<file path="config.mk">
export PLATFORM = asap7
export DESIGN_NAME = sd_cic_decimator
export DESIGN_NICKNAME = d
export VERILOG_FILES = /design/src/rtl/sd_pkg.sv /design/src/rtl/sd_cic_integrator.sv /design/src/rtl/sd_cic_decimator.sv
export SDC_FILE = /design/constraint.sdc
export NUM_CORES = 1
export LEC_CHECK = 0
export ABC_CLOCK_PERIOD_IN_PS = 4540
export BUFFER_PORTS_ARGS = -buffer_cell BUFx2_ASAP7_75t_R
export CAP_MARGIN = 20
export CORE_MARGIN = 2
export CORE_UTILIZATION = 57
export CORNER = WC
export CTS_CLUSTER_DIAMETER = 5
export DETAILED_ROUTE_END_ITERATION = 8
export GPL_ROUTABILITY_DRIVEN = 0
export PLACE_DENSITY = 0.82
export SETUP_SLACK_MARGIN = 20.0
export SYNTH_ARGS = -nofsm -noshare
export SYNTH_HDL_FRONTEND = slang
export SYNTH_SLANG_ARGS = --single-unit
</file>
<file path="constraint.sdc">
# times in ps, capacitances in fF
create_clock -name filter_clock -period 4540 [get_ports filter_clock]
set_input_delay 0 -clock filter_clock [delete_from_list [all_inputs] [get_ports filter_clock]]
set_output_delay 0 -clock filter_clock [all_outputs]
set_load 2 [all_outputs]
</file>
<file path="src/rtl/sd_pkg.sv">
// Shared constants and helpers for the sigma-delta CIC receive path.
package sd_pkg;

    localparam int SD_ACC_WIDTH = 32;
    localparam int CIC_ORDER    = 3;

    localparam logic signed [SD_ACC_WIDTH-1:0] SD_PLUS  = 32'sd1;
    localparam logic signed [SD_ACC_WIDTH-1:0] SD_MINUS = -32'sd1;

    // Clamp a 64-bit two's complement value into the signed 32-bit range.
    function automatic logic [31:0] sat32(input logic [63:0] value);
        if (value[63:31] == {33{value[63]}}) begin
            return value[31:0];
        end else if (value[63]) begin
            return 32'h8000_0000;
        end else begin
            return 32'h7FFF_FFFF;
        end
    endfunction

endpackage

</file>
<file path="src/rtl/sd_cic_integrator.sv">
// One wrapping accumulator stage of the CIC integrator chain.
module sd_cic_integrator
    import sd_pkg::*;
#(
    parameter int WIDTH = SD_ACC_WIDTH
) (
    input  logic             filter_clock,
    input  logic             reset_n,
    input  logic             enable,
    input  logic [WIDTH-1:0] din,
    output logic [WIDTH-1:0] acc
);

    always_ff @(posedge filter_clock or negedge reset_n) begin
        if (!reset_n) begin
            acc <= '0;
        end else if (enable) begin
            acc <= acc + din;
        end
    end

endmodule

</file>
<file path="src/rtl/sd_cic_decimator.sv">
// Third-order CIC decimator turning a 1-bit sigma-delta stream into saturated
// 32-bit PCM words delivered over a valid/ready handshake.
module sd_cic_decimator
    import sd_pkg::*;
#(
    parameter int DECIM      = 64,
    parameter int LOG2_DECIM = 6,
    parameter int OUT_SHIFT  = 12
) (
    input  logic        filter_clock,
    input  logic        reset_n,
    input  logic        sd_in,
    input  logic        sd_valid,
    output logic [31:0] pcm_out,
    output logic        pcm_valid,
    input  logic        pcm_ready,
    output logic        overrun,
    input  logic        overrun_clr
);

    localparam logic [LOG2_DECIM-1:0] CNT_LAST = LOG2_DECIM'(DECIM - 1);

    logic [SD_ACC_WIDTH-1:0] stage [CIC_ORDER+1];
    logic [LOG2_DECIM-1:0]   cnt;
    logic                    dec_stb;
    logic [SD_ACC_WIDTH-1:0] d1, d2, d3;
    logic [SD_ACC_WIDTH-1:0] c1, c2, c3;
    logic [63:0]             scaled;
    logic [31:0]             new_sample;

    assign stage[0] = sd_in ? SD_PLUS : SD_MINUS;

    // Each stage adds the previous stage's registered value, so the chain is pipelined.
    for (genvar g = 0; g < CIC_ORDER; g++) begin : g_integ
        sd_cic_integrator #(
            .WIDTH(SD_ACC_WIDTH)
        ) u_integ (
            .filter_clock(filter_clock),
            .reset_n     (reset_n),
            .enable      (sd_valid),
            .din         (stage[g]),
            .acc         (stage[g+1])
        );
    end

    always_ff @(posedge filter_clock or negedge reset_n) begin
        if (!reset_n) begin
            cnt     <= '0;
            dec_stb <= 1'b0;
        end else begin
            dec_stb <= sd_valid && (cnt == CNT_LAST);
            if (sd_valid) begin
                cnt <= cnt + LOG2_DECIM'(1);
            end
        end
    end

    assign c1 = stage[CIC_ORDER] - d1;
    assign c2 = c1 - d2;
    assign c3 = c2 - d3;

    // Sign-extend before shifting so large comb results saturate instead of wrapping.
    assign scaled     = {{32{c3[31]}}, c3} << OUT_SHIFT;
    assign new_sample = sat32(scaled);

    always_ff @(posedge filter_clock or negedge reset_n) begin
        if (!reset_n) begin
            d1        <= '0;
            d2        <= '0;
            d3        <= '0;
            pcm_out   <= '0;
            pcm_valid <= 1'b0;
        end else if (dec_stb) begin
            d1        <= stage[CIC_ORDER];
            d2        <= c1;
            d3        <= c2;
            pcm_out   <= new_sample;
            pcm_valid <= 1'b1;
        end else if (pcm_valid && pcm_ready) begin
            pcm_valid <= 1'b0;
        end
    end

    // Setting takes priority over a clear arriving in the same cycle.
    always_ff @(posedge filter_clock or negedge reset_n) begin
        if (!reset_n) begin
            overrun <= 1'b0;
        end else if (dec_stb && pcm_valid && !pcm_ready) begin
            overrun <= 1'b1;
        end else if (overrun_clr) begin
            overrun <= 1'b0;
        end
    end

endmodule

</file>
==> results_dict.tcl, run 1 <==
set metrics [dict create \
    outcome "finished, final reports clean" \
    final_net_count 2559 \
    hold_viol 0 \
    io_pins 40 \
    postSynthCellCount 2352 \
    synthToLayoutAreaGrowth_pct 7.50 \
    vias_per_cell 7.81 \
    dr_wl_m4_um 412 \
    path_delay_family "compound AO/OA/AOI/OAI gates" \
    yosys_warnings 1 \
    dr_total_vias 21400 \
    critPathRequiredTime_ps 4636 \
    holdPathStages 7 \
    period_share 0.359 \
    period_minus_slack_ps 1628 \
    path_common_cell "FAx1" \
    tightest_slew_ps 257 \
    cts_tree "done" \
    n_antenna_cell 0 \
    slew_viol_final 0 \
    holdPathEnd "pcm_valid" \
    wire_per_inst_um 2.01 \
    fin_worst_skew_ps 12.9 \
    m3_length_um 2900 \
    hp-class "in -> reg" \
    cpPeakStageDelay_ps 132 \
    drc 0 \
    critPathKind "reg -> reg" \
    clk_path_buf_depth 3 \
    drt-m2-wl_um 2080 \
    io_buffers 39 \
    grt_pass1_wl_um 9110 \
    drt_iter0_markers 452 \
    startpoint "g_integ[2].u_integ.acc[0]" \
    final.setup.tns_ps 0 \
    track_usage 0.0856 \
    hpwl_um 4130 \
    synth_cell_types 56 \
    synth-main-ff-cell "DFFASRHQNx1" \
    cts_num_sinks 222 \
    reg2reg_slack_ps 2912 \
    rsz0062_at_grt "no" \
    first_global_vias 19500 \
    dr.pass1.iters 4 \
    grt-ovfl-total 0 \
    setup_viol 0 \
    grt_max_degree 83 \
    r2r_cells 26 \
    root_buffer "BUFx8" \
    avgSynthCellArea_um2 0.135 \
    path_clk_slew_ps 15 \
    die-area_um2 761 \
    crit_slowest_cell "FAx1" \
    path_buf_inv 3 \
    start_util 0.581 \
    routed_wl_um 5510 \
    die_w_um 27.6 \
    worstHoldStart "pcm_ready" \
    critPathLaunchType "register" \
    drv_cap 0 \
    cp.arrival_ps 1725 \
    cts_made_buffers 39 \
    insertion_delay_ps 132 \
    die_y_um 27.6 \
    ant_nets 0 \
    coreArea_um2 545 \
    r2r-start "g_integ[2].u_integ.acc[0]" \
    synthArstFlopShare 1.00 \
    row_count 86 \
    drive_above_1_share 0.442 \
    synth_seq_cells 222 \
    cp_max_fo 19 \
    endpoint_kind "register" \
    fin_util 0.625 \
    relSlewSlack 0.196 \
    clock.fmax_ghz 0.614 \
    worst_r2r_endpoint "pcm_out[19]" \
    syn_area_um2 317 \
    synth_seq_area_share 0.266 \
    h-tree-depth 2 \
]
==> sequential cells by signal, indices dropped and copies added (netlist names) <==
name / flops
g_integ.u_integ.acc: 96
d1: 32
d2: 32
d3: 32
pcm_out: 21
cnt: 6
dec_stb: 1
overrun: 1
pcm_valid: 1
==> through the flow <==
step / hold slack, ps / instances / worst slack (ps) / cell area (um2)
6_report: 7.75 / 2735 / 2912 / 341
3_5_place_dp: 30.4 / 2645 / 2919 / 323
3_3_place_gp: 29.8 / 2645 / 2940 / 323
2_1_floorplan: -28.2 / 2573 / 3027 / 327
4_1_cts: 2.20 / 2734 / 2909 / 341
5_1_grt: 3.86 / 2735 / 2859 / 341
==> layer usage <==
| layer | global-route usage | up-vias | part of all wire |
|---|---|---|---|
| M7 | 0 | - | 0 |
| M6 | 0 | 0 | 0 |
| M5 | 0.0144 | 0 | 0.021 |
| M4 | 0.0148 | 107 | 0.075 |
| M3 | 0.188 | 1005 | 0.53 |
| M2 | 0.195 | 12000 | 0.38 |
| M1 | - | 8259 | - |
==> what timing repair did <==
item | in CTS | in global routing
hold buffers | 20 | 1
setup buffers | 0 | 0
hold endpoints to repair | 82 | 4
==> cell families (layout without fill, tap and decap cells) <==
| family | count (synthesis) | in the layout | synth area share |
|---|---|---|---|
| xor gates and xnor gates | 322 | 322 | 0.163 |
| and+or+nand+nor | 743 | 743 | 0.219 |
| buffers and inverters | 306 | 296 | 0.0600 |
| adders and majority gates | 121 | 121 | 0.0542 |
| AOI/OAI and AO/OA | 637 | 637 | 0.238 |
| other | 1 | 222 | 0.000138 |
| DFF | 222 | 222 | 0.266 |
==> area by class of cell <==
cell class,instances,area (um2)
clock buffer,52,14.1
tap,172,5.02
multi-input combinational,1823,214
fill,2661,205
sequential,222,84.2
timing repair buffer,70,5.53
clock inverter,17,1.55
inverter,157,7.00
tie,222,9.71
==> placed cells by master, fill, tap and decap left out, types with 25 or more instances in the layout <==
master and instances:
XNOR2x2 228, DFFASRHQNx1 222, TIEHIx1 222, AND2x2 209, NAND2x1 174, OA21x2 168, AO21x1 160, INVx1 151
MAJx2 103, XOR2x2 82, AND3x1 69, BUFx2 65, OA211x2 63, OR2x2 62, OR3x1 53, NOR2x1 52
AOI21x1 40, OR4x1 38, OAI21x1 36, BUFx16f 36, AND4x1 35, AO221x1 29, AO22x1 25, NAND3x1 25
==> worst min-delay path, delay by kind of cell <==
kind	cells	cell delay, ps
compound gates	1	29
buf+inv	6	127
==> cell usage after synthesis (7+ instances only) <==
cell type	number	share of area
NOR2x1	52	0.014
AO22x1	25	0.010
INVx1	153	0.021
XNOR2x2	228	0.12
AO21x1	160	0.044
BUFx2	122	0.028
MAJx2	103	0.043
AOI22x1	8	0.0037
NAND3x1	25	0.013
XNOR2x1	9	0.0050
OA31x2	9	0.0062
AO211x2	17	0.013
OAI21x1	36	0.013
DFFASRHQNx1	222	0.27
BUFx3	14	0.0039
OA21x2	168	0.054
NAND2x1	174	0.048
OR2x2	62	0.017
FAx1	18	0.012
OR3x1	53	0.015
NOR3x1	8	0.0040
XOR2x2	82	0.041
AND5x1	11	0.0040
AO31x2	11	0.0081
OA22x2	8	0.0037
AO21x2	7	0.0023
OA211x2	63	0.023
AO32x1	18	0.0066
OR4x1	38	0.012
AOI211x1	16	0.0088
AND4x1	35	0.011
BUFx6f	10	0.0046
AO221x1	29	0.013
AOI21x1	40	0.015
AND2x2	209	0.058
AND3x1	69	0.019
==> worst max path at each step <==
stage	end	slack [ps]	depth (start not counted)
after floorplan	pcm_out[17]	3027	31
after global placement	pcm_out[12]	2940	26
after detailed placement	pcm_out[12]	2919	26
after CTS	pcm_out[12]	2909	26
after global routing	pcm_out[12]	2859	27
final	pcm_out[19]	2912	26
Power of run 1 is left out: the tool's default activity adds up to more than one toggle a clock period on the data nets, which glitch-free logic cannot reach.
==> run 2, diff against run 1 <==
--- a/config.mk
+++ b/config.mk
@@ -5,7 +5,7 @@
 export SDC_FILE = /design/constraint.sdc
 export NUM_CORES = 1
 export LEC_CHECK = 0
-export ABC_CLOCK_PERIOD_IN_PS = 4540
+export ABC_CLOCK_PERIOD_IN_PS = 1451
 export BUFFER_PORTS_ARGS = -buffer_cell BUFx2_ASAP7_75t_R
 export CAP_MARGIN = 20
 export CORE_MARGIN = 2
@@ -14,7 +14,7 @@
 export CTS_CLUSTER_DIAMETER = 5
 export DETAILED_ROUTE_END_ITERATION = 8
 export GPL_ROUTABILITY_DRIVEN = 0
-export PLACE_DENSITY = 0.82
+export PLACE_DENSITY = 0.85
 export SETUP_SLACK_MARGIN = 20.0
 export SYNTH_ARGS = -nofsm -noshare
 export SYNTH_HDL_FRONTEND = slang
==> constraint.sdc (replaced) <==
# times in ps, capacitances in fF
create_clock -name filter_clock -period 1451 [get_ports filter_clock]
set_input_delay 0 -clock filter_clock [delete_from_list [all_inputs] [get_ports filter_clock]]
set_output_delay 0 -clock filter_clock [all_outputs]
set_load 2 [all_outputs]
==> results_dict.tcl, run 2 (synthesis results as in run 1) <==
set metrics [dict create \
    grt_max_degree 85 \
    insertion_delay_ps 131 \
    period_minus_slack_ps 1443 \
    m3_length_um 3010 \
    fill_cells 2484 \
    first_global_vias 19900 \
    cp.arrival_ps 1531 \
    dr.pass1.iters 4 \
    cp_max_fo 6 \
    row_count 86 \
    coreArea_um2 545 \
    largest_reg_flops 96 \
    hp-class "in -> async" \
    hold_viol 0 \
    path_buf_inv 7 \
    die-area_um2 761 \
    root_buffer "BUFx8" \
    wire_per_inst_um 2.00 \
    dr_wl_m4_um 429 \
    final_cell_mix "XNOR2x2, DFFASRHQNx1, TIEHIx1, AND2x2, NAND2x1" \
    cts_num_sinks 222 \
    setup_viol 0 \
    clk_path_buf_depth 3 \
    drive_above_1_share 0.457 \
    grt-ovfl-total 0 \
    critPathRequiredTime_ps 1539 \
    h-tree-depth 2 \
    drt-m2-wl_um 2030 \
    multiInputGateArea_um2 214 \
    n_antenna_cell 0 \
    io_buffers 39 \
    path_clk_slew_ps 15 \
    critPathLaunchType "register" \
    seq_area_um2 84.2 \
    synthToLayoutAreaGrowth_pct 9.23 \
    vias_per_cell 7.77 \
    slew_viol_final 0 \
    drt_iter0_markers 463 \
    relSlewSlack 0.254 \
    die_y_um 27.6 \
    tightest_slew_ps 239 \
    final_net_count 2622 \
    rsz0062_at_grt "yes" \
    dpl_cell_area_um2 326 \
    hpwl_um 4180 \
    endpoint_kind "register" \
    cts_made_buffers 39 \
    path_delay_family "compound AO/OA/AOI/OAI gates" \
    outcome "finished, final reports clean" \
    ant_nets 0 \
    cpPeakStageDelay_ps 91 \
    drv_cap 0 \
    grt_pass1_wl_um 9190 \
    io_pins 40 \
    track_usage 0.0859 \
    fin_worst_skew_ps 13.2 \
    die_w_um 27.6 \
    crit_slowest_cell "DFFASRHQNx1" \
    cts_tree "done" \
    period_share 0.995 \
    routed_wl_um 5580 \
    path_common_cell "FAx1" \
    timing.hold.ws_ps 2.09 \
    clock.fmax_ghz 0.693 \
    dr_total_vias 21700 \
    mostFrequentLayoutCell "XNOR2x2" \
    design_area_um2 346 \
    drc 0 \
    regMostFlops "g_integ.u_integ.acc" \
    critPathKind "reg -> reg" \
    start_util 0.581 \
]
## run 2: cell type report
class                           count  share of cell area
Timing Repair Buffer              132              0.0302
Tie cell                          222              0.0280
Tap cell                          172              0.0145
Clock inverter                     19             0.00535
Multi-Input combinational cell   1824               0.619
Inverter                          157              0.0203
Clock buffer                       49              0.0401
Sequential cell                   222               0.243
## run 2: path summary, 6_finish.rpt
path,cells after the start,slack [ps],from,to
max in group asynchronous,6,1246,reset_n,g_integ[0].u_integ.acc[19]
worst max-delay path,30,8,d1[0],pcm_out[29]
worst min-delay path,5,2,reset_n,d1[5]
worst min register to register,1,82,cnt[5],dec_stb
worst max register to register,30,8,d1[0],pcm_out[29]
min in group filter_clock,4,7,sd_valid,g_integ[0].u_integ.acc[6]
## run 2: stage by stage
step                instances  setup slack (ps)  setup TNS (ps)   util
CTS                      2768              9.80               0  0.630
global placement         2674             -38.5            -578  0.597
detailed placement       2674             -53.9            -789  0.597
global route             2797             -38.5            -692  0.635
floorplan                2573             -21.9            -147      -
finish                   2797              7.68               0  0.635
## run 2: per-layer routing
layer | vias up | global-route usage
M6 | 0 | 0
M2 | 12300 | 0.192
M3 | 986 | 0.193
M5 | 2 | 0.0130
M7 | - | 0
M1 | 8385 | -
M4 | 103 | 0.0151
## run 2: timing repair
| action | in CTS | in global routing |
|---|---|---|
| setup endpoints to repair | 20 | 22 |
| hold endpoints to repair | 89 | 0 |
| hold buffers | 20 | 0 |
| setup buffers | 6 | 28 |
| pin swaps | 3 | 23 |
| cloned | 0 | 1 |
## run 2: worst reg2reg max path, delay by kind of cell (launching register included)
kind | cells | stage delay (ps)
adder cells (fa/ha/maj) | 5 | 242
AO/OA/AOI/OAI | 10 | 476
AND/OR/NAND/NOR | 6 | 247
buffers and inverters | 7 | 229
XOR/XNOR | 2 | 118
flip-flops | 1 | 91
Power of run 2 is left out for the same reason.
==> run 3, diff against run 2 <==
--- a/config.mk
+++ b/config.mk
@@ -9,12 +9,12 @@
 export BUFFER_PORTS_ARGS = -buffer_cell BUFx2_ASAP7_75t_R
 export CAP_MARGIN = 20
 export CORE_MARGIN = 2
-export CORE_UTILIZATION = 57
+export CORE_UTILIZATION = 45
 export CORNER = WC
 export CTS_CLUSTER_DIAMETER = 5
 export DETAILED_ROUTE_END_ITERATION = 8
 export GPL_ROUTABILITY_DRIVEN = 0
-export PLACE_DENSITY = 0.85
+export PLACE_DENSITY = 0.71
 export SETUP_SLACK_MARGIN = 20.0
 export SYNTH_ARGS = -nofsm -noshare
 export SYNTH_HDL_FRONTEND = slang
==> results_dict.tcl, run 3 (synthesis results as in run 1) <==
set metrics [dict create \
    outcome "finished, final reports clean" \
    setup_viol 0 \
    r2r-start "d1[0]" \
    grt_max_degree 72 \
    largest_reg_flops 96 \
    critPathLaunchType "register" \
    crit_slowest_cell "DFFASRHQNx1" \
    path_clk_slew_ps 15 \
    wire_per_inst_um 1.99 \
    cp.arrival_ps 1533 \
    seq_area_um2 84.2 \
    fin_util 0.509 \
    period_share 0.994 \
    tightest_slew_ps 293 \
    clk_path_buf_depth 3 \
    grt_pass1_wl_um 9360 \
    io_pins 40 \
    n_antenna_cell 0 \
    clock.fmax_ghz 0.694 \
    mostFrequentLayoutCell "XNOR2x2" \
    ant_nets 0 \
    hold_viol 0 \
    root_buffer "BUFx8" \
    drive_above_1_share 0.461 \
    startpoint "d1[0]" \
    final_cell_mix "XNOR2x2, DFFASRHQNx1, TIEHIx1, AND2x2, NAND2x1" \
    die_y_um 30.5 \
    critPathKind "reg -> reg" \
    worstHoldStart "sd_in" \
    cpPeakStageDelay_ps 96 \
    slew_viol_final 0 \
    dr.pass1.iters 4 \
    fill_cells 3367 \
    hp-class "in -> reg" \
    row_count 97 \
    h-tree-depth 2 \
    regMostFlops "g_integ.u_integ.acc" \
    fin_worst_skew_ps 15.0 \
    drc 0 \
    endpoint_kind "register" \
    drv_cap 0 \
    drt_iter0_markers 552 \
    rsz0062_at_grt "yes" \
    io_buffers 39 \
    die_w_um 30.5 \
    hpwl_um 4310 \
    cts_num_sinks 222 \
    critPathRequiredTime_ps 1542 \
    multiInputGateArea_um2 214 \
    start_util 0.457 \
    relSlewSlack 0.0833 \
    period_minus_slack_ps 1442 \
    routed_wl_um 5750 \
    grt-ovfl-total 0 \
    final_net_count 2630 \
    dr_total_vias 21600 \
    cp_max_fo 8 \
    cts_made_buffers 46 \
    coreArea_um2 693 \
    first_global_vias 19800 \
    vias_per_cell 7.48 \
    track_usage 0.0725 \
    die-area_um2 933 \
    cts_tree "done" \
    insertion_delay_ps 137 \
    synthToLayoutAreaGrowth_pct 11.3 \
]
## run 3: changes by cell type in the layout (fill, tap and decap cells not counted), sizes merged
cell	previous run	this run
BUF	181	197
CKINVDC	1	4
## run 3: layout make-up
cell class,count,area share
Clock buffer,64,0.0493
Clock inverter,22,0.00785
Tie cell,222,0.0275
Sequential cell,222,0.239
Timing Repair Buffer,133,0.0298
Tap cell,243,0.0201
Multi-Input combinational cell,1824,0.607
Inverter,157,0.0199
## run 3: worst paths after layout
check	endpoint	slack [ps]	cells past startpoint
max	pcm_out[28]	9	30
max reg2reg	pcm_out[28]	9	30
min	g_integ[0].u_integ.acc[1]	17	7
min in group asynchronous	pcm_out[16]	18	6
min reg2reg	dec_stb	82	1
max in group asynchronous	g_integ[0].u_integ.acc[15]	1184	7
## run 3: critical path: cells and delay by family, from the launching register on
family / cells / cell delay (ps)
fa+ha+maj: 4 / 173
compound gates: 11 / 536
flops: 1 / 96
xor+xnor: 1 / 45
buf+inv: 8 / 266
simple gates: 6 / 273
## run 3: per-layer routing
metal / routed length, um / share of wire / vias to the layer above / global-route usage
M1: - / - / 8411 / -
M6: 0 / 0 / 0 / 0
M2: 2240 / 0.39 / 12300 / 0.164
M7: 0 / 0 / - / 0
M4: 342 / 0.059 / 91 / 0.0120
M5: 90 / 0.016 / 0 / 0.0106
M3: 3080 / 0.54 / 813 / 0.162
## run 3: what timing repair did
action,in CTS,in global routing
endpoints found under the setup margin,20,22
endpoints found under the hold margin,78,3
pin swaps,36,31
gates cloned,1,0
setup buffers,15,12
hold buffers,20,1
## run 3: stage by stage
stage	instances	setup WS [ps]	TNS [ps]	cell area [um2]	hold WS [ps]
after floorplan	2573	-21.9	-147	327	-28.2
after global placement	2752	-39.4	-667	328	28.5
after detailed placement	2752	-50.8	-893	328	29.7
after CTS	2874	7.80	0	352	3.20
after global routing	2887	-44.5	-741	353	14.3
final	2887	9.14	0	353	16.8
Power of run 3 is left out for the same reason.
